This design was run with modified .lib files in place of the original ASAP7 PDK's. Gate delays, capacitances and power were changed (see the excerpt below), so these are not the results of the original ASAP7. The PDK's .lef, .gds and wire RC files are unchanged.

<file path="src/rtl/hazard_unit.sv">
// Pipeline hazard unit: load-use stalls and control-flow shadow bubbles with branch squash.
// Optional HAZARD_PERF_EN adds saturating bubble/squash event counters.
module hazard_unit #(
  parameter int SHADOW_CYCLES = 4,
  parameter int LOAD_STALLS   = 1,
  parameter int IR_WIDTH      = 16
) (
  input  logic                clk,
  input  logic                reset,
  input  logic                flow,
  input  logic [IR_WIDTH-1:0] if_id_ir,
  input  logic [IR_WIDTH-1:0] id_ex_ir,
  input  logic                branch_enable,
  output logic                gen_bubble,
  output logic                squash_ID,
  output logic                busy
`ifdef HAZARD_PERF_EN
  ,
  output logic [31:0]         bubble_count,
  output logic [15:0]         squash_count
`endif
);

  localparam logic [3:0] OP_BR  = 4'b0000, OP_ADD = 4'b0001, OP_LDB = 4'b0010,
                         OP_STB = 4'b0011, OP_JSR = 4'b0100, OP_AND = 4'b0101,
                         OP_LDR = 4'b0110, OP_STR = 4'b0111, OP_NOT = 4'b1001,
                         OP_LDI = 4'b1010, OP_STI = 4'b1011, OP_JMP = 4'b1100,
                         OP_SHF = 4'b1101, OP_TRAP = 4'b1111;

  localparam logic [2:0] SHADOW_CNT = 3'(SHADOW_CYCLES);
  localparam logic [2:0] LDSTALL_CNT = 3'(LOAD_STALLS - 1);
  localparam bit         LS_MULTI = (LOAD_STALLS > 1);

  typedef enum logic [1:0] {IDLE, LDSTALL, SHADOW, RESOLVE} state_t;

  state_t     state_q, state_d;
  logic [2:0] cnt_q, cnt_d;
  logic [3:0] cf_op_q, cf_op_d;
  logic       taken_q, taken_d;

  logic [3:0] id_op, ex_op;
  logic [2:0] ex_dr;
  logic       needs_sr1, needs_sr2, needs_st, ex_load, load_use, ctrl_flow;
  logic       unused_ir;

  assign id_op = if_id_ir[IR_WIDTH-1 -: 4];
  assign ex_op = id_ex_ir[IR_WIDTH-1 -: 4];
  assign ex_dr = id_ex_ir[11:9];
  assign unused_ir = ^{if_id_ir, id_ex_ir};

  assign needs_sr1 = (id_op inside {OP_ADD, OP_AND, OP_NOT, OP_SHF, OP_LDB, OP_LDR,
                                    OP_LDI, OP_STB, OP_STR, OP_STI, OP_JMP})
                   || (id_op == OP_JSR && !if_id_ir[11]);
  assign needs_sr2 = (id_op == OP_ADD || id_op == OP_AND) && !if_id_ir[5];
  assign needs_st  = id_op inside {OP_STB, OP_STR, OP_STI};
  assign ex_load   = ex_op inside {OP_LDB, OP_LDR, OP_LDI};

  assign load_use = ex_load && ((needs_sr1 && if_id_ir[8:6] == ex_dr)
                             || (needs_sr2 && if_id_ir[2:0] == ex_dr)
                             || (needs_st  && if_id_ir[11:9] == ex_dr));

  // BR with nzp=000 and the all-zero word are NOPs, not control flow.
  assign ctrl_flow = (|if_id_ir)
                  && ((id_op inside {OP_JMP, OP_JSR, OP_TRAP})
                      || (id_op == OP_BR && (|if_id_ir[11:9])));

  assign busy    = (state_q != IDLE);
  assign taken_d = flow ? branch_enable : taken_q;

  always_comb begin
    state_d    = state_q;
    cnt_d      = cnt_q;
    cf_op_d    = cf_op_q;
    gen_bubble = 1'b0;
    squash_ID  = 1'b0;
    case (state_q)
      IDLE: begin
        if (load_use) begin
          gen_bubble = 1'b1;
          if (LS_MULTI && flow) begin
            state_d = LDSTALL;
            cnt_d   = LDSTALL_CNT;
          end
        end else if (ctrl_flow && flow) begin
          state_d = SHADOW;
          cnt_d   = SHADOW_CNT;
          cf_op_d = id_op;
        end
      end
      LDSTALL: begin
        gen_bubble = 1'b1;
        if (flow) begin
          cnt_d = cnt_q - 3'd1;
          if (cnt_q == 3'd1) state_d = IDLE;
        end
      end
      SHADOW: begin
        gen_bubble = 1'b1;
        if (flow) begin
          cnt_d = cnt_q - 3'd1;
          if (cnt_q == 3'd1) state_d = RESOLVE;
        end
      end
      RESOLVE: begin
        squash_ID = (cf_op_q != OP_BR) || taken_q;
        if (flow) state_d = IDLE;
      end
      default: state_d = IDLE;
    endcase
  end

  always_ff @(posedge clk or posedge reset) begin
    if (reset) begin
      state_q <= IDLE;
      cnt_q   <= 3'd0;
      cf_op_q <= 4'd0;
      taken_q <= 1'b0;
    end else begin
      state_q <= state_d;
      cnt_q   <= cnt_d;
      cf_op_q <= cf_op_d;
      taken_q <= taken_d;
    end
  end

`ifdef HAZARD_PERF_EN
  always_ff @(posedge clk or posedge reset) begin
    if (reset) begin
      bubble_count <= 32'd0;
      squash_count <= 16'd0;
    end else if (flow) begin
      if (gen_bubble && bubble_count != 32'hFFFF_FFFF) bubble_count <= bubble_count + 32'd1;
      if (squash_ID && squash_count != 16'hFFFF) squash_count <= squash_count + 16'd1;
    end
  end
`endif

endmodule

</file>
<file path="config.mk">
export PLATFORM = asap7
export DESIGN_NAME = hazard_unit
export DESIGN_NICKNAME = d
export VERILOG_FILES = /design/src/rtl/hazard_unit.sv
export SDC_FILE = /design/constraint.sdc
export NUM_CORES = 1
export LEC_CHECK = 0
export BUFFER_PORTS_ARGS = -buffer_cell BUFx2_ASAP7_75t_R
export CAP_MARGIN = 10
export CELL_PAD_IN_SITES_DETAIL_PLACEMENT = 1
export CELL_PAD_IN_SITES_GLOBAL_PLACEMENT = 1
export CORE_MARGIN = 1
export CORE_UTILIZATION = 32
export CORNER = TC
export CTS_CLUSTER_DIAMETER = 10
export DETAILED_ROUTE_END_ITERATION = 16
export PLACE_DENSITY = 0.84
export SKIP_LAST_GASP = 1
export SYNTH_ARGS = -nofsm -noshare
export SYNTH_HDL_FRONTEND = slang
export SYNTH_SLANG_ARGS = --single-unit
export TC_NLDM_LIB_FILES = /design/modified/asap7sc7p5t_AO_RVT_TT_nldm_211120.lib /design/modified/asap7sc7p5t_INVBUF_RVT_TT_nldm_220122.lib /design/modified/asap7sc7p5t_OA_RVT_TT_nldm_211120.lib /design/modified/asap7sc7p5t_SIMPLE_RVT_TT_nldm_211120.lib /design/modified/asap7sc7p5t_SEQ_RVT_TT_nldm_220123.lib
</file>
<file path="constraint.sdc">
# times in ps, capacitances in fF
create_clock -name clk -period 350 [get_ports clk]
set_input_delay 52.5 -clock clk [delete_from_list [all_inputs] [get_ports clk]]
set_output_delay 52.5 -clock clk [all_outputs]
set_load 1 [all_outputs]
</file>
<file path="asap7_excerpts/config.mk">
# Some lines of asap7/config.mk
# The design's config.mk overrides what is set with ?=.
export DONT_USE_CELLS          = *x1p*_ASAP7* *xp*_ASAP7*
export DONT_USE_CELLS          += SDF* ICG*
export IO_PLACER_H             ?= M4
export IO_PLACER_V             ?= M5
export PLACE_DENSITY ?= 0.60
export MIN_ROUTING_LAYER       ?= M2
export MIN_CLK_ROUTING_LAYER   ?= M4
export MAX_ROUTING_LAYER       ?= M7
</file>
<file path="asap7_excerpts/tech.lef">
# Some lines of asap7/lef/asap7_tech_1x_201209.lef
LAYER M1
  TYPE ROUTING ;
  DIRECTION VERTICAL ;
  PITCH 0.036 ;
  WIDTH 0.018 ;
END M1
LAYER M2
  TYPE ROUTING ;
  DIRECTION HORIZONTAL ;
  WIDTH 0.018 ;
  PITCH 0.045 0.036 ;
END M2
LAYER M3
  TYPE ROUTING ;
  DIRECTION VERTICAL ;
  PITCH 0.036 ;
  WIDTH 0.018 ;
END M3
LAYER M4
  TYPE ROUTING ;
  DIRECTION HORIZONTAL ;
  PITCH 0.048 ;
  WIDTH 0.024 ;
END M4
LAYER M5
  TYPE ROUTING ;
  DIRECTION VERTICAL ;
  PITCH 0.048 ;
  WIDTH 0.024 ;
END M5
LAYER M6
  TYPE ROUTING ;
  DIRECTION HORIZONTAL ;
  PITCH 0.064 ;
  WIDTH 0.032 ;
END M6
LAYER M7
  TYPE ROUTING ;
  DIRECTION VERTICAL ;
  PITCH 0.064 ;
  WIDTH 0.032 ;
  TYPE ROUTING ;
  DIRECTION VERTICAL ;
END M7
# Some lines of asap7/lef/asap7sc7p5t_28_R_1x_220121a.lef
SITE asap7sc7p5t
  CLASS CORE ;
  SIZE 0.054 BY 0.270 ;
END asap7sc7p5t
</file>
<file path="asap7_excerpts/setRC.tcl">
# Some lines of asap7/setRC.tcl
# Resistance in kohm and capacitance in fF, per um of wire. Final timing uses extracted values instead.
set_layer_rc -layer M2 -resistance 4.62311E-02 -capacitance 1.84542E-01
set_layer_rc -layer M3 -resistance 3.63251E-02 -capacitance 1.53955E-01
set_layer_rc -layer M4 -resistance 2.03083E-02 -capacitance 1.89434E-01
set_layer_rc -layer M5 -resistance 1.93005E-02 -capacitance 1.71593E-01
set_layer_rc -layer M6 -resistance 1.18619E-02 -capacitance 1.76146E-01
set_layer_rc -layer M7 -resistance 1.25311E-02 -capacitance 1.47030E-01
set_wire_rc -signal -resistance 3.23151E-02 -capacitance 1.73323E-01
set_wire_rc -clock -resistance 5.13971E-02 -capacitance 1.44549E-01
</file>
<file path="asap7_excerpts/modified/cells.lib">
/* Modified .lib (not the original ASAP7 values) */
/* An excerpt, not the whole library; the values are the modified ones that the flow read. Cells:
   for some kinds of gate, the type with the most instances after synthesis (run 1). It also covers
   part of the worst setup path after layout (run 1). Delay tables are given for some arcs of that
   path, cut to the rows and columns near its slews and loads. Of an arc's conditions, only those
   that set its delay on the path are kept. The other tables are samples, cut to their first index
   points. All files have the units and conditions of the first. Everything else is left out. */
/* /design/modified/asap7sc7p5t_AO_RVT_TT_nldm_211120.lib (modified) */
library (asap7sc7p5t_AO_RVT_TT_nldm_211120) {
  delay_model : table_lookup;
  capacitive_load_unit (1,ff);
  leakage_power_unit : "1pW";
  time_unit : "1ps";
  voltage_unit : "1V";
  input_threshold_pct_fall : 50;
  input_threshold_pct_rise : 50;
  nom_voltage : 0.7;
  output_threshold_pct_fall : 50;
  output_threshold_pct_rise : 50;
  slew_lower_threshold_pct_fall : 10;
  slew_lower_threshold_pct_rise : 10;
  slew_upper_threshold_pct_fall : 90;
  slew_upper_threshold_pct_rise : 90;
  lu_table_template (delay_template_7x7_x1) {
    variable_1 : input_net_transition;
    variable_2 : total_output_net_capacitance;
  }
  cell (AO21x1_ASAP7_75t_R) {
    area : 0.08748;
    leakage_power () {
      value : 196.559;
    }
    pin (Y) {
      direction : output;
      function : "(A1 * A2) + (B)";
    }
    pin (A1) {
      direction : input;
      capacitance : 0.411459;
    }
    pin (A2) {
      direction : input;
      capacitance : 0.421815;
    }
    pin (B) {
      direction : input;
      capacitance : 0.422345;
    }
  }
  cell (AOI21x1_ASAP7_75t_R) {
    area : 0.11664;
    pin (Y) {
      direction : output;
      function : "(!A1 * !B) + (!A2 * !B)";
      timing () {
        related_pin : "B";
        timing_sense : negative_unate;
        timing_type : combinational;
        when : "(A1 * !A2)";
        cell_rise (delay_template_7x7_x1) {
          index_1 ("10, 20");
          index_2 ("0.72, 1.44");
          values ( \
            "16.5733, 20.7273", \
            "20.9816, 25.2716" \
          );
        }
      }
    }
    pin (A1) {
      direction : input;
      capacitance : 0.823265;
    }
    pin (A2) {
      direction : input;
      capacitance : 0.712834;
    }
    pin (B) {
      direction : input;
      capacitance : 0.839434;
    }
  }
}
/* /design/modified/asap7sc7p5t_INVBUF_RVT_TT_nldm_220122.lib (modified) */
library (asap7sc7p5t_INVBUF_RVT_TT_nldm_211120) {
  lu_table_template (delay_template_7x7_x1) {
    variable_1 : input_net_transition;
    variable_2 : total_output_net_capacitance;
  }
  cell (BUFx12f_ASAP7_75t_R) {
    area : 0.26244;
    pin (Y) {
      direction : output;
      function : "A";
      timing () {
        related_pin : "A";
        timing_sense : positive_unate;
        timing_type : combinational;
        cell_fall (delay_template_7x7_x1) {
          index_1 ("5, 10");
          index_2 ("5.76, 11.52");
          values ( \
            "18.5285, 21.2195", \
            "20.6584, 23.3567" \
          );
        }
      }
    }
    pin (A) {
      direction : input;
      capacitance : 2.13202;
    }
  }
  cell (BUFx2_ASAP7_75t_R) {
    area : 0.0729;
    leakage_power () {
      value : 256.481;
    }
    pin (Y) {
      direction : output;
      function : "A";
    }
    pin (A) {
      direction : input;
      capacitance : 0.486194;
    }
  }
  cell (INVx1_ASAP7_75t_R) {
    area : 0.04374;
    leakage_power () {
      value : 50.1356;
    }
    pin (Y) {
      direction : output;
      function : "!A";
      timing () {
        related_pin : "A";
        timing_sense : negative_unate;
        timing_type : combinational;
        cell_rise (delay_template_7x7_x1) {
          index_1 ("5, 10");
          index_2 ("0.72, 1.44, 2.88");
          values ( \
            "9.53187, 13.5809, 21.4942", \
            "12.0051, 16.0299, 23.8918" \
          );
        }
      }
    }
    pin (A) {
      direction : input;
      capacitance : 0.669522;
    }
  }
}
/* /design/modified/asap7sc7p5t_OA_RVT_TT_nldm_211120.lib (modified) */
library (asap7sc7p5t_OA_RVT_TT_nldm_211120) {
  lu_table_template (delay_template_7x7_x1) {
    variable_1 : input_net_transition;
    variable_2 : total_output_net_capacitance;
  }
  cell (OA21x2_ASAP7_75t_R) {
    area : 0.10206;
    leakage_power () {
      value : 257.842;
    }
    pin (Y) {
      direction : output;
      function : "(A1 * B) + (A2 * B)";
      timing () {
        related_pin : "A1";
        timing_sense : positive_unate;
        timing_type : combinational;
        cell_fall (delay_template_7x7_x1) {
          index_1 ("20, 40, 80");
          index_2 ("1.44, 2.88, 5.76");
          values ( \
            "34.5505, 38.8914, 46.0764", \
            "40.2985, 44.6695, 51.9057", \
            "48.8751, 53.5246, 61.005" \
          );
        }
      }
    }
    pin (A1) {
      direction : input;
      capacitance : 0.52695;
    }
    pin (A2) {
      direction : input;
      capacitance : 0.555646;
    }
    pin (B) {
      direction : input;
      capacitance : 0.544021;
    }
  }
}
/* /design/modified/asap7sc7p5t_SIMPLE_RVT_TT_nldm_211120.lib (modified) */
library (asap7sc7p5t_SIMPLE_RVT_TT_nldm_211120) {
  lu_table_template (delay_template_7x7_x1) {
    variable_1 : input_net_transition;
    variable_2 : total_output_net_capacitance;
  }
  power_lut_template (power_template_7x7_x1) {
    variable_1 : input_transition_time;
    variable_2 : total_output_net_capacitance;
  }
  cell (AND3x1_ASAP7_75t_R) {
    area : 0.08748;
    leakage_power () {
      value : 94.7144;
    }
    pin (Y) {
      direction : output;
      function : "(A * B * C)";
      timing () {
        related_pin : "C";
        timing_sense : positive_unate;
        timing_type : combinational;
        cell_fall (delay_template_7x7_x1) {
          index_1 ("10, 20, 40");
          index_2 ("0.72, 1.44");
          values ( \
            "25.9309, 30.022", \
            "31.148, 35.2271", \
            "39.486, 43.7377" \
          );
        }
      }
      internal_power () {
        related_pin : "C";
        rise_power (power_template_7x7_x1) {
          index_1 ("5, 10, 20");
          index_2 ("0.72, 1.44, 2.88");
          values ( \
            "0.0605744, 0.0632167, 0.0660568", \
            "0.0585824, 0.0611037, 0.0639607", \
            "0.0556458, 0.0579334, 0.0593526" \
          );
        }
      }
    }
    pin (A) {
      direction : input;
      capacitance : 0.566165;
    }
    pin (B) {
      direction : input;
      capacitance : 0.530894;
    }
    pin (C) {
      direction : input;
      capacitance : 0.530198;
    }
  }
  cell (MAJx2_ASAP7_75t_R) {
    area : 0.13122;
    leakage_power () {
      value : 346.088;
    }
    pin (Y) {
      direction : output;
      function : "(A * B) + (A * C) + (B * C)";
      timing () {
        related_pin : "A";
        timing_sense : positive_unate;
        timing_type : combinational;
        cell_rise (delay_template_7x7_x1) {
          index_1 ("5, 10");
          index_2 ("1.44, 2.88, 5.76");
          values ( \
            "26.6039, 31.3247, 39.3402", \
            "28.4149, 33.1263, 41.1414" \
          );
        }
      }
    }
    pin (A) {
      direction : input;
      capacitance : 0.525904;
    }
    pin (B) {
      direction : input;
      capacitance : 0.992385;
    }
    pin (C) {
      direction : input;
      capacitance : 0.843929;
    }
  }
  cell (NAND2x1_ASAP7_75t_R) {
    area : 0.08748;
    leakage_power () {
      value : 129.554;
    }
    pin (Y) {
      direction : output;
      function : "(!A) + (!B)";
      timing () {
        related_pin : "A";
        timing_sense : negative_unate;
        timing_type : combinational;
        cell_rise (delay_template_7x7_x1) {
          index_1 ("5, 10, 20");
          index_2 ("0.72, 1.44");
          values ( \
            "15.4619, 19.8785", \
            "18.0178, 22.5795", \
            "23.4685, 27.9442" \
          );
        }
      }
    }
    pin (A) {
      direction : input;
      capacitance : 1.0694;
    }
    pin (B) {
      direction : input;
      capacitance : 1.06956;
    }
  }
  cell (NOR2x1_ASAP7_75t_R) {
    area : 0.08748;
    leakage_power () {
      value : 122.274;
    }
    pin (Y) {
      direction : output;
      function : "(!A * !B)";
      timing () {
        related_pin : "A";
        timing_sense : negative_unate;
        timing_type : combinational;
        cell_rise (delay_template_7x7_x1) {
          index_1 ("5, 10");
          index_2 ("0.72, 1.44, 2.88");
          values ( \
            "11.4902, 14.9637, 21.8065", \
            "13.3517, 16.8526, 23.731" \
          );
        }
      }
    }
    pin (A) {
      direction : input;
      capacitance : 1.04141;
    }
    pin (B) {
      direction : input;
      capacitance : 1.05787;
    }
  }
  cell (OR3x1_ASAP7_75t_R) {
    area : 0.08748;
    leakage_power () {
      value : 188.682;
    }
    pin (Y) {
      direction : output;
      function : "(A) + (B) + (C)";
    }
    pin (A) {
      direction : input;
      capacitance : 0.520528;
    }
    pin (B) {
      direction : input;
      capacitance : 0.486695;
    }
    pin (C) {
      direction : input;
      capacitance : 0.486946;
    }
  }
  cell (OR5x1_ASAP7_75t_R) {
    area : 0.11664;
    pin (Y) {
      direction : output;
      function : "(A) + (B) + (C) + (D) + (E)";
      timing () {
        related_pin : "E";
        timing_sense : positive_unate;
        timing_type : combinational;
        cell_fall (delay_template_7x7_x1) {
          index_1 ("5, 10, 20");
          index_2 ("0.72, 1.44");
          values ( \
            "59.5109, 65.4814", \
            "60.9544, 66.8768", \
            "63.4234, 69.3526" \
          );
        }
      }
    }
    pin (A) {
      direction : input;
      capacitance : 0.454662;
    }
    pin (B) {
      direction : input;
      capacitance : 0.413307;
    }
    pin (C) {
      direction : input;
      capacitance : 0.411845;
    }
    pin (D) {
      direction : input;
      capacitance : 0.4124;
    }
    pin (E) {
      direction : input;
      capacitance : 0.445231;
    }
  }
  cell (TIEHIx1_ASAP7_75t_R) {
    area : 0.04374;
    leakage_power () {
      value : 0.84176;
    }
    pin (H) {
      direction : output;
      function : "1";
    }
  }
  cell (XOR2x2_ASAP7_75t_R) {
    area : 0.16038;
    leakage_power () {
      value : 370.907;
    }
    pin (Y) {
      direction : output;
      function : "(A * !B) + (!A * B)";
      timing () {
        related_pin : "A";
        timing_sense : positive_unate;
        timing_type : combinational;
        when : "!B";
        cell_fall (delay_template_7x7_x1) {
          index_1 ("5, 10, 20");
          index_2 ("1.44, 2.88, 5.76");
          values ( \
            "25.9141, 29.5063, 35.3561", \
            "27.2883, 30.8758, 36.7268", \
            "30.4553, 34.0318, 39.8841" \
          );
        }
      }
      internal_power () {
        related_pin : "B";
        when : "!A";
        rise_power (power_template_7x7_x1) {
          index_1 ("5, 10");
          index_2 ("1.44, 2.88, 5.76");
          values ( \
            "0.207962, 0.214466, 0.22278", \
            "0.205019, 0.211882, 0.220311" \
          );
        }
      }
    }
    pin (A) {
      direction : input;
      capacitance : 0.755086;
    }
    pin (B) {
      direction : input;
      capacitance : 0.797065;
    }
  }
}
/* /design/modified/asap7sc7p5t_SEQ_RVT_TT_nldm_220123.lib (modified) */
library (asap7sc7p5t_SEQ_RVT_TT_nldm_220123) {
  lu_table_template (delay_template_7x7) {
    variable_1 : input_net_transition;
    variable_2 : total_output_net_capacitance;
  }
  power_lut_template (passive_power_template_7x1) {
    variable_1 : input_transition_time;
  }
  cell (DFFASRHQNx1_ASAP7_75t_R) {
    area : 0.37908;
    leakage_power () {
      value : 323.182;
    }
    pin (QN) {
      direction : output;
      function : "IQN";
      timing () {
        related_pin : "CLK";
        timing_sense : non_unate;
        timing_type : rising_edge;
        cell_rise (delay_template_7x7) {
          index_1 ("5, 10, 20");
          index_2 ("0.72, 1.44");
          values ( \
            "69.2361, 76.238", \
            "71.5644, 78.5641", \
            "76.0942, 83.1172" \
          );
        }
      }
    }
    pin (CLK) {
      direction : input;
      capacitance : 0.36569;
      internal_power () {
        when : "(!D * !RESETN * !SETN * !QN)";
        rise_power (passive_power_template_7x1) {
          index_1 ("5, 10");
          values ( \
            "0.285705, 0.282596" \
          );
        }
      }
    }
    pin (D) {
      direction : input;
      capacitance : 0.443726;
    }
    pin (RESETN) {
      direction : input;
      capacitance : 0.584434;
    }
    pin (SETN) {
      direction : input;
      capacitance : 0.852766;
    }
    ff (IQN,IQNN) {
      clear : "!SETN";
      clocked_on : "CLK";
      next_state : "!D";
      preset : "!RESETN";
    }
  }
}
</file>
Results with the modified .lib:
After elaboration in Yosys (flattened, before gate mapping). Index checks and enable logic that the tools add are counted.

Output and inout port bits: 3. Register bits: 10.

Mux-type cells: 15. Add/sub/neg operators: 1. Equal/unequal tests: 31. Reductions and logical operators: 32. Bitwise logic cells: 1.

Operators with widths (number): $eq 4x4->1 const B (7); $eq 4x3->1 const B (5); $reduce_or 16->1 (1); $mux 2 (7); $ne 2x2->1 const B (7); $eq 4x2->1 const B (3); $reduce_bool 11->1 (1); $eq 3x3->1 (3); $logic_and 1x1->1 (9); $mux 3 (3); $reduce_bool 3->1 (3); $pmux 2 s4 (1); $reduce_and 7->1 (1); $logic_or 1x1->1 (6); $pmux 3 s2 (1); $eq 2x2->1 const B (2); $eq 4x1->1 const B (1); $logic_not 4->1 (1); $reduce_and 4->1 (1); $reduce_bool 2->1 (2); $reduce_bool 4->1 (1); $eq 3x1->1 const B (1); $reduce_and 3->1 (1); $reduce_or 3->1 (1); other kinds (9) (11).

Longest topological paths before layout. Gate-level depths: netlist (run 1).

Depth after elaboration: 9. Mapped depth: 7. Depth with buffers taken out: 6.

Worst setup path after synthesis (run 1). Ideal clock, no wire load.

Path kind: input-to-reg. Start point: in if_id_ir[0]. End point: reg cnt_q[0]. Stages: 7. Required time: 324.9 ps. Buffers on the path: 1. Slack: 5.3 ps. Library setup time: 25.1 ps. Arrival: 319.5 ps. Cells stage by stage: XOR2x2 -> OR5x1 -> OA21x2 -> AO221x2 -> NAND2x2 -> AO21x1 -> BUFx2.

Longest elaborated chain between the ends: 7. Elaborated cells on any way between the ends: 11. Those cells by class: eq/ne: 3; reduce/logical: 8.

Ends and longest elaborated chain: from (decl) (line 11) `input logic [IR_WIDTH-1:0] if_id_ir,`; $eq 3x3->1 (line 59) `|| (needs_sr2 && if_id_ir[2:0] == ex_dr)`; $logic_and 1x1->1 (line 59); $logic_or 1x1->1 (line 59); $logic_or 1x1->1 (line 60) `|| (needs_st && if_id_ir[11:9] == ex_dr));`; $logic_and 1x1->1 (line 58) `assign load_use = ex_load && ((needs_sr1 && if_id_ir[8:6] == ex_dr)`; $ne 2x2->1 (no line); $reduce_and 4->1 (no line) *; to (signal assigned) (line 120) `cnt_q <= cnt_d;`; to (decl) (line 37) `logic [2:0] cnt_q, cnt_d;`.

Mark *: on every way between the ends. The rest lies on a longest branch, timed or not. A chain may end at the register's enable or synchronous reset.

Worst setup path in the final report (run 1).
Start point: in id_ex_ir[9]. End point: out gen_bubble.

Longest elaborated chain between the ends: 7. Elaborated cells on any way between the ends: 11. Those cells by class: eq/ne: 3; mux: 2; reduce/logical: 6.

Ends and longest elaborated chain: from (decl) (line 12) `input logic [IR_WIDTH-1:0] id_ex_ir,`; $eq 3x3->1 (on tied branches) (line 58, 59); $logic_and 1x1->1 (on tied branches) (line 58, 59); $logic_or 1x1->1 (line 59); $logic_or 1x1->1 * (line 60); $logic_and 1x1->1 * (line 58); $mux 1 * (line 78) `if (load_use) begin`; $pmux 1 s2 * (line 76) `case (state_q)`; to (decl) (line 14) `output logic gen_bubble,`.

Marks and branches as above.

The excerpt's cells in the synthesized netlist (run 1).
Instances and area: INVx1 (number 13, total area 0.569 µm²); DFFASRHQNx1 (number 10, total area 3.791 µm²); XOR2x2 (number 8, total area 1.283 µm²); AND3x1 (number 8, total area 0.700 µm²); AO21x1 (number 6, total area 0.525 µm²); NAND2x1 (number 6, total area 0.525 µm²); AOI21x1 (number 5, total area 0.583 µm²); NOR2x1 (number 4, total area 0.350 µm²); BUFx2 (number 4, total area 0.292 µm²); OR3x1 (number 3, total area 0.262 µm²); OR5x1 (number 2, total area 0.233 µm²); OA21x2 (number 2, total area 0.204 µm²); MAJx2 (number 1, total area 0.131 µm²); TIEHIx1 (number 1, total area 0.044 µm²); types not in the excerpt (12) (number 15, total area 1.910 µm²); all cells (number 88, total area 11.402 µm²).

Slew, load and delay along the final worst setup path (run 1). Extracted parasitics: loads include the wires, and delays are computed at the effective capacitance, not at the whole load.

Path kind: input-to-output. Arrival at the input port: 52.5 ps.

Arcs: BUFx12f (arc A to Y, edges fall to fall, wire delay to the input 0.2 ps, input transition 0.5 ps, load 2.48 fF, cell delay 15.1 ps, arrival at the output 67.7 ps); XOR2x2 (arc A to Y, edges fall to fall, wire delay to the input 0.1 ps, input transition 7.2 ps, load 0.66 fF, cell delay 24.6 ps, arrival at the output 92.4 ps); OR5x1 (arc E to Y, edges fall to fall, wire delay to the input 0.1 ps, input transition 9.1 ps, load 0.83 fF, cell delay 61.6 ps, arrival at the output 154.1 ps); OA21x2 (arc A1 to Y, edges fall to fall, wire delay to the input 0.1 ps, input transition 21.9 ps, load 0.43 fF, cell delay 32.0 ps, arrival at the output 186.2 ps); AO221x2 (arc B1 to Y, edges fall to fall, wire delay to the input 0.0 ps, input transition 10.0 ps, load 1.34 fF, cell delay 48.6 ps, arrival at the output 234.8 ps); AND3x1 (arc C to Y, edges fall to fall, wire delay to the input 0.1 ps, input transition 19.6 ps, load 0.93 fF, cell delay 32.1 ps, arrival at the output 267.0 ps); AOI21x1 (arc B to Y, edges fall to rise, wire delay to the input 0.1 ps, input transition 17.6 ps, load 0.91 fF, cell delay 21.0 ps, arrival at the output 288.2 ps); BUFx3 (arc A to Y, edges rise to rise, wire delay to the input 0.1 ps, input transition 29.5 ps, load 1.16 fF, cell delay 25.5 ps, arrival at the output 313.8 ps).

Arrival: 313.9 ps. Required time: 297.5 ps. Slack: -16.4 ps.

Results with the modified .lib:
==> key figures, run 1 <==
Run status
  – Failing checks: setup timing
  – Status: complete, but fails checks

Pwr
  – Peak VDD IR: 2510 uV
  – Total power: 177 uW
  – Static Leak: 19.2 nW
  – PwrDens: 10600 nW/um^2

Final layout
  – Final instance area: 16.7 sq um
  – Antenna diodes: 0
  – Fraction of layout cells with a size suffix above 1: 47.8%
  – Area grow syn2layout: 46.2%
  – Final nets: approximately 180

Detailed routing
  – Drt total wl: around 260 microns
  – Via-per-instance ratio: 5.04
  – DRC: 0
  – DR vias: 908
  – First-pass DRT Iterations: 2
  – Antenna-violating nets left: 0
  – Initial DRC Count: 17
  – Routed wire per std cell: about 1.4 microns

Worst setup path
  – Critical path class: input pin to output pin
  – Worst r2r dst: state_q[0]
  – Worst reg-to-reg setup slack: 23 ps
  – Worst setup SP type: input pin
  – R2R Path Start: cnt_q[0]
  – Crit. End Element: output pin
  – Worst r2r path cells: 6
  – Critical Path RT: 298 ps
  – Worst Path Arrival: 314 ps
  – Crit Path Max Fanout: 3

Logic synthesis
  – Flops & latches, synth: 10
  – Gate Count Post-Synth: 88
  – Post-synth top cells: INVx1, DFFASRHQNx1, AND3x1, XOR2x2
  – Synth warn: 1
  – Synth area leader: DFFASRHQNx1
  – Post-synth cell types: 26
  – Post-synthesis sequential area ratio: approximately a third
  – Cell with the most instances after synthesis: INVx1
  – Synth area leaders: DFFASRHQNx1, XOR2x2, AND3x1
  – Mean Syn Cell Area: 0.130 sq um
  – Cell Area, Synth: 11.4 sq um
  – Share of the synthesized area in the top cell type: roughly 33%
  – Ys flop type: DFFASRHQNx1
  – Fraction of registers with async set/reset: between 90% and 100%

STA
  – Rel. slew slack: 70.0%
  – RSZ-0062 raised after global routing: true
  – Clock Skew: around 2.6 ps
  – Peak Freq: 2.73 GHz
  – Final period util: 105%
  – Fin worst setup slack: -16.4 ps
  – Worst slew pin tran: 96.1 ps
  – Final Hold Vio Count: 0
  – Max Slew Vio Count: 0
  – Final min period: 366 ps
  – # setup viols final: 1

Clocking
  – Worst-Skew Late Latency: between 40 and 50 ps
  – Hold-fix buffers, CTS: 0
  – H-tree levels: 1
  – Number of clock sinks: 10
  – Worst-path clk slew: 18 ps
  – Post-CTS Setup Repair Bufs: 0
  – Deepest clock path buffer count: 2
  – CTS tree: done
  – Clock root buffer: BUFx2
  – Cts bufs inserted: 3

Floorplan
  – # rows: 21
  – IO Pins: 39
  – Starting density of the core: 33.9%
  – Core ar.: 33.7 sq um
  – Die area: 63.5 sq um
  – Die Y: 7.97 microns
  – Die Width: 7.97 microns

Place
  – Port-buffer cells: 27
  – Placed cell area: 15.9 sq um
  – Placer Congestion: 0.492
  – Half-perimeter wire length after placement: 235 microns
  – Pre-CTS setup slack: -28.2 ps

Worst hold path
  – Worst Hold Class: input pin to asynchronous set/reset pin

Global route
  – Overflow after GRT: 0
  – First-pass GRT wire length: 435 microns
  – Largest net degree at the start of global routing: 11
  – Vias in the first global route: 988
  – Tot GR Track Use: 5.81%

Run
  – Max-Cap Viols: 0
==> cells by family after synthesis <==
| logic type | after synthesis | synth area share, % |
|---|---|---|
| other cells | 1 | 0.384 |
| fa+ha+maj | 1 | 1.15 |
| flops | 10 | 33.2 |
| compound gates | 18 | 18.0 |
| xor+xnor | 10 | 14.1 |
| simple gates | 31 | 25.6 |
| buf+inv | 17 | 7.54 |
==> registers in the layout (all words and copies together) (netlist names) <==
register	cells
cf_op_q	4
cnt_q	3
state_q	2
taken_q	1
==> how the worst max path moves through the flow <==
stage | startpoint | end | cells after the start
after floorplan | if_id_ir[0] | cnt_q[0] | 7
after global placement | id_ex_ir[9] | gen_bubble | 8
after detailed placement | id_ex_ir[9] | gen_bubble | 8
after CTS | id_ex_ir[9] | gen_bubble | 8
after global routing | id_ex_ir[9] | gen_bubble | 8
final | id_ex_ir[9] | gen_bubble | 8
==> timing repair <==
action,4_1_cts,5_1_grt
hold endpoints to repair,0,0
gates resized for setup,10,0
pin swaps,6,4
endpoints found under the setup margin,1,1
==> critical path, cell delays in order <==
cell and delay, ps:
BUFx12f 15, XOR2x2 25, OR5x1 62, OA21x2 32
AO221x2 49, AND3x1 32, AOI21x1 21, BUFx3 26
==> metal layers <==
| layer | up-vias | global-route usage [%] | part of all wire, % | routed length, microns |
|---|---|---|---|---|
| M2 | 475 | 9.90 | 33 | 85 |
| M1 | 385 | - | - | - |
| M7 | - | 0 | 0 | 0 |
| M4 | 7 | 3.01 | 12 | 30 |
| M3 | 41 | 12.5 | 51 | 130 |
| M6 | 0 | 0 | 0 | 0 |
| M5 | 0 | 3.23 | 3.1 | 8 |
==> cell type report <==
cell class	instances	area (sq um)
Clock buffer	4	0.394
Fill cell	252	17.0
Inverter	13	0.569
Multi-Input combinational cell	60	6.77
Sequential cell	10	3.79
Tap cell	42	1.22
Tie cell	10	0.437
Timing Repair Buffer	41	3.48
==> power breakdown <==
group          leakage, nW  switching, mW  internal (mW)  total (mW)
Combinational         16.3         0.0359         0.0422      0.0781
Clock                0.834        0.00979         0.0120      0.0218
Sequential            2.07         0.0174         0.0601      0.0774
==> per-stage QoR <==
stage / setup TNS (ps) / utilization [%] / hold slack, ps / std cells
after floorplan: 0 / - / 44.9 / 97
after global placement: -74.4 / 47.3 / 69.7 / 176
after CTS: -18.5 / 49.5 / 18.6 / 180
after detailed placement: -105 / 47.3 / 71.4 / 176
final: -16.4 / 49.5 / 19.4 / 180
after global routing: -24.7 / 49.5 / 19.0 / 180
==> cells in the final DEF (no fill, tap or decap), types with 2 or more instances in the layout <==
master       instances
AND2x2               2
AND3x1               8
AO21x1               6
AOI21x1              5
BUFx2               26
BUFx3               16
DFFASRHQNx1         10
INVx1               13
NAND2x1              6
NOR2x1               4
OA21x2               2
OR3x1                3
OR5x1                2
TIEHIx1             10
XNOR2x2              2
XOR2x2               8
(Power assumes the default switching activity.)
==> inputs of run 2 (changes only) <==
--- a/config.mk
+++ b/config.mk
@@ -5,16 +5,17 @@
 export SDC_FILE = /design/constraint.sdc
 export NUM_CORES = 1
 export LEC_CHECK = 0
+export ABC_AREA = 1
 export BUFFER_PORTS_ARGS = -buffer_cell BUFx2_ASAP7_75t_R
 export CAP_MARGIN = 10
 export CELL_PAD_IN_SITES_DETAIL_PLACEMENT = 1
 export CELL_PAD_IN_SITES_GLOBAL_PLACEMENT = 1
 export CORE_MARGIN = 1
-export CORE_UTILIZATION = 32
+export CORE_UTILIZATION = 34
 export CORNER = TC
 export CTS_CLUSTER_DIAMETER = 10
 export DETAILED_ROUTE_END_ITERATION = 16
-export PLACE_DENSITY = 0.84
+export PLACE_DENSITY = 0.85
 export SKIP_LAST_GASP = 1
 export SYNTH_ARGS = -nofsm -noshare
 export SYNTH_HDL_FRONTEND = slang
Results with the modified .lib:
==> key figures, run 2 <==
Final layout
  – Biggest regs: cf_op_q x4, cnt_q x3, state_q x2
  – Area grow syn2layout: 37.8%
  – # fillers: 273
  – Fraction of layout cells with a size suffix above 1: between 40% and 50%
  – Final nets: around 190
  – Fin util: 49.3%
  – Area of the multi-input gates: 8.24 sq um
  – Antenna diodes: 0
  – Largest register FFs: 4
  – Most common cell after layout, fill and taps aside: BUFx2
  – Reg with most FFs: cf_op_q
  – Register area: 3.79 sq um
  – Commonest non-fill, non-tap cells in the layout: BUFx2, OAI21x1, NOR2x1, BUFx3

Pwr
  – PwrDens: around 11000 nW/um^2
  – Sw frac: 42.2%
  – Pint: 119 uW
  – Power share of the combinational group: 54.4%
  – Sequential fraction of design power: 35.0%
  – Psw: 86.6 uW
  – Clk pwr share: 10.6%
  – Static Leak: 18.9 nW
  – Peak VDD IR: 2730 uV

STA
  – Fin worst setup slack: 12.7 ps
  – Final Hold Vio Count: 0
  – # setup viols final: 0
  – Max Slew Vio Count: 0
  – Peak Freq: 2.96 GHz
  – Final min period: 337 ps
  – Worst slew pin tran: between 90 and 100 ps
  – Final period util: between 90% and 100%
  – Rel. slew slack: 70.9%
  – Clock Skew: 2.23 ps

Place
  – Pre-CTS setup slack: -2.84 ps
  – Port-buffer cells: 27
  – Placer Congestion: ~0.48
  – Half-perimeter wire length after placement: 225 microns

Logic synthesis
  – Share of the synthesized area in the top cell type: slightly below 30%
  – Flops & latches, synth: 10
  – XOR/XNOR share of the synthesized area: 11.1%
  – Mean Syn Cell Area: 0.134 sq um
  – Main combinational cell family by area after synthesis: simple AND/OR/NAND/NOR gates
  – Simple-Gate Fraction of Synth Area: 27.7%
  – Post-synth top cells: OAI21x1, NOR2x1, DFFASRHQNx1, INVx1, XOR2x2
  – Cell with the most instances after synthesis: OAI21x1
  – Synth area leaders: DFFASRHQNx1, OAI21x1, XOR2x2
  – Ys flop type: DFFASRHQNx1
  – Adder-cell share of the synthesized area: 0%
  – Gate Count Post-Synth: 97
  – Synth warn: 1
  – Post-synthesis compound-gate area fraction: 24.3%
  – Post-synth cell types: 25
  – Synth area leader: DFFASRHQNx1
  – Post-synthesis sequential area ratio: between 20% and 30%
  – Fraction of registers with async set/reset: 100%
  – Cell Area, Synth: about 13 sq um

Global route
  – First-pass GRT wire length: 450 microns
  – Largest net degree at the start of global routing: 11
  – Tot GR Track Use: 5.20%
  – Vias in the first global route: around 1.1k
  – Overflow after GRT: 0

Floorplan
  – Die Width: 8.17 microns
  – Core ar.: approximately 36 sq um
  – # rows: 22
  – Die Y: 8.17 microns
  – IO Pins: 39
  – Die area: 66.8 sq um
  – Starting density of the core: a little over a third

Worst setup path
  – CP dominant cell by count: INVx2
  – Worst setup SP type: flop
  – Worst Path Arrival: about 280 ps
  – Critical path class: flop to output pin
  – Crit Path Max Fanout: 3
  – Critical Path RT: 298 ps
  – Crit path largest cell delay: about 90 ps
  – Worst reg-to-reg setup slack: 27 ps
  – Crit. End Element: output pin
  – Slowest stage cell, crit path: DFFASRHQNx1
  – CP cell instances: INVx2 -> NOR2x2 -> INVx2 -> OR2x2 -> AND2x2 -> BUFx2

Detailed routing
  – Routed wire per std cell: 1.30 microns
  – Antenna-violating nets left: 0
  – DR vias: about 970
  – Via-per-instance ratio: around 5.0
  – First-pass DRT Iterations: 2
  – Initial DRC Count: 2
  – DRC: 0
  – Drt total wl: 249 microns

Clocking
  – Clock root buffer: BUFx2
  – Worst-Skew Late Latency: 43 ps
  – Worst-path clk slew: 19 ps
  – Deepest clock path buffer count: 2
  – Hold-fix buffers, CTS: 0
  – H-tree levels: 1
  – CTS tree: done
  – Number of clock sinks: 10
  – Cts bufs inserted: 3

Run status
  – Status: completed

Worst hold path
  – Worst Hold Class: input pin to asynchronous set/reset pin

Run
  – Max-Cap Viols: 0
run 2: final cells by class:
cell class	instances	share of cell area, %
Tie cell	10	2.45
Timing Repair Buffer	40	17.4
Tap cell	44	7.18
Sequential cell	10	21.2
Multi-Input combinational cell	71	46.1
Inverter	13	3.43
Clock buffer	4	2.20
run 2: power by group through the flow:
stage,Sequential [mW],Clock (mW),Combinational (mW)
2_1_floorplan,0.0746,0,0.0764
3_3_place_gp,0.0726,0,0.0992
3_5_place_dp,0.0731,0,0.103
4_1_cts,0.0721,0.0225,0.107
5_1_grt,0.0732,0.0237,0.119
6_report,0.0719,0.0218,0.112
run 2: per-stage QoR:
step	total power [mW]	cell area [sq um]	std cells	setup TNS (ps)	hold slack (ps)
after floorplan	0.151	13.4	106	0	44.9
after global routing	0.216	17.9	192	-1.53	20.8
after CTS	0.202	17.6	189	0	19.5
after global placement	0.172	17.0	183	0	70.8
final	0.205	17.9	192	0	18.6
after detailed placement	0.176	17.0	183	-2.84	72.3
run 2: kinds of logic after synthesis:
kind of cell	count (synthesis)
flip-flops	10
AO/OA/AOI/OAI	27
other	1
AND/OR/NAND/NOR	35
buffers and inverters	15
XOR/XNOR	9
run 2: worst max-delay path, delay by kind of cell (launching register included):
family / cells / cell delay [ps]
simple gates: 3 / 85
buf+inv: 3 / 66
flops: 1 / 90
run 2: repair_timing:
action / in CTS / in global routing
gates cloned: 0 / 0
endpoints found under the setup margin: 1 / 1
pin swaps: 1 / 0
resized for setup: 1 / 0
setup buffers: 2 / 3
run 2: path summary, 6_finish.rpt:
kind	start	endpoint	depth (start not counted)
setup / recovery	state_q[0]	gen_bubble	6
hold / removal	reset	taken_q	2
setup reg to reg	state_q[0]	state_q[0]	8
hold reg to reg	cf_op_q[0]	cf_op_q[0]	1
max in group asynchronous	reset	cnt_q[1]	2
min in group clk	branch_enable	taken_q	2
run 2: per-layer routing:
layer	vias up	global-route usage (%)	wire, microns
M1	409	-	-
M2	499	9.70	83
M3	47	11.0	123
M4	12	2.04	27
M5	0	2.66	14
M6	0	0	0
M7	-	0	0
==> inputs of run 3 (changes only) <==
==> constraint.sdc (replaced) <==
# times in ps, capacitances in fF
create_clock -name clk -period 350 [get_ports clk]
set_input_delay 52.5 -clock clk [delete_from_list [all_inputs] [get_ports clk]]
set_output_delay 52.5 -clock clk [all_outputs]
set_load 0.5 [all_outputs]
Results with the modified .lib:
==> key figures, run 3 (synthesis gave the netlist of run 2 again) <==
Detailed routing
  – Antenna-violating nets left: 0
  – DRC: 0
  – First-pass DRT Iterations: 2
  – Drt total wl: 256 microns
  – Routed wire per std cell: ~1.3 microns
  – Via-per-instance ratio: 5.08
  – Initial DRC Count: 4
  – DR vias: roughly 970

Pwr
  – Peak VDD IR: approximately 2900 uV
  – Static Leak: between 15 and 20 nW
  – PwrDens: between 10000 and 15000 nW/um^2

Clocking
  – Deepest clock path buffer count: 2
  – Cts bufs inserted: 3
  – Worst-Skew Late Latency: roughly 44 ps
  – Worst-path clk slew: 19 ps
  – CTS tree: done
  – Clock root buffer: BUFx2
  – H-tree levels: 1
  – Hold-fix buffers, CTS: 0
  – Number of clock sinks: 10

Global route
  – Overflow after GRT: 0
  – First-pass GRT wire length: 460 microns
  – Largest net degree at the start of global routing: 11
  – Vias in the first global route: 1106
  – Tot GR Track Use: 5.37%

Worst setup path
  – Worst r2r path cells: 8
  – Worst Path Arrival: 286 ps
  – Crit. Startpoint: state_q[0]
  – Critical path class: flop to output pin
  – Critical Path RT: 298 ps
  – Worst r2r dst: state_q[0]
  – Worst setup SP type: flop
  – Crit. End Element: output pin
  – R2R Path Start: state_q[1]
  – Worst reg-to-reg setup slack: 26 ps
  – Crit Path Max Fanout: 3
  – CP endpoint: gen_bubble

Place
  – Placer Congestion: roughly 0.48
  – Post-placement cell count: roughly 180
  – Port-buffer cells: 27
  – Half-perimeter wire length after placement: 229 microns

Worst hold path
  – Worst Hold Class: input pin to asynchronous set/reset pin

Floorplan
  – Core ar.: 36.2 sq um
  – Die Width: between 8 and 9 microns
  – Die area: ~67 sq um
  – # rows: 22
  – Die Y: a little over 8 microns
  – Starting density of the core: 35.8%
  – IO Pins: 39

Final layout
  – Fraction of layout cells with a size suffix above 1: 45.9%
  – Final nets: 183
  – Area grow syn2layout: 36.4%
  – Biggest regs: cf_op_q x4, cnt_q x3, state_q x2
  – Most common cell after layout, fill and taps aside: BUFx2
  – Non-Filler Instances: between 150 and 200
  – Commonest non-fill, non-tap cells in the layout: BUFx2, OAI21x1, NOR2x1
  – Largest register FFs: 4
  – Reg with most FFs: cf_op_q
  – # fillers: 282
  – Antenna diodes: 0

STA
  – Final Hold Vio Count: 0
  – Peak Freq: 2.96 GHz
  – Rel. slew slack: 70.6%
  – Max Slew Vio Count: 0
  – Final period util: 96.6%
  – Clock Skew: 2.46 ps
  – # setup viols final: 0
  – Final min period: 338 ps
  – Worst slew pin tran: 94.1 ps
  – Hold slack: 19.4 ps

Run
  – Max-Cap Viols: 0

Run status
  – Status: completed
run 3: cell types whose count changed in the layout (fill, tap and decap cells not counted):
cell   delta
BUFx3     -2
run 3: how the worst min path moves through the flow:
stage	startpoint	end	slack [ps]	cells after the start
floorplan	reset	cf_op_q[0]	45	1
global placement	reset	taken_q	71	2
detailed placement	reset	taken_q	73	2
CTS	reset	cnt_q[2]	20	2
global route	reset	cnt_q[2]	21	2
finish	reset	taken_q	19	2
run 3: power breakdown:
group          switching [mW]  internal (mW)
Combinational          0.0604         0.0455
Clock                  0.0100         0.0120
Sequential             0.0138         0.0581
Total                  0.0843          0.116
run 3: routing by layer:
| metal | vias up | track usage, % | share of wire (%) | routed length (microns) |
|---|---|---|---|---|
| M5 | 0 | 2.66 | 5.5 | 14 |
| M6 | 0 | 0 | 0 | 0 |
| M7 | - | 0 | 0 | 0 |
| M3 | 39 | 12.0 | 52 | 132 |
| M2 | 510 | 9.36 | 34 | 86 |
| M4 | 12 | 2.17 | 9.0 | 23 |
| M1 | 405 | - | - | - |
run 3: final cells by class:
type	count	area [sq um]	area share, %
clock buffer	4	0.394	2.23
inverter	13	0.612	3.46
multi-input combinational	71	8.24	46.6
sequential	10	3.79	21.4
tap	44	1.28	7.25
tie	10	0.437	2.47
timing repair buffer	38	2.93	16.6
run 3: critical path, stage by stage, from the launching register on:
cell         delay [ps]
DFFASRHQNx1          90
INVx2                28
NOR2x2               25
INVx2                16
OR2x2                30
AND2x2               32
BUFx2                21
run 3: timing repair:
item	4_1_cts	5_1_grt
gates cloned	0	0
setup buffers	2	1
resized for setup	0	1
pin swaps	1	0
endpoints found under the setup margin	1	1
run 3: metrics by stage:
stage / setup slack [ps] / area [sq um] / utilization, % / TNS, ps / total power [mW]
floorplan: 5.87 / 13.4 / - / 0 / 0.150
global placement: 2.11 / 17.0 / 46.8 / 0 / 0.171
detailed placement: -1.46 / 17.0 / 46.8 / -1.46 / 0.175
CTS: 0.322 / 17.5 / 48.4 / 0 / 0.199
global route: -1.33 / 17.7 / 48.8 / -1.33 / 0.210
finish: 12.0 / 17.7 / 48.8 / 0 / 0.200
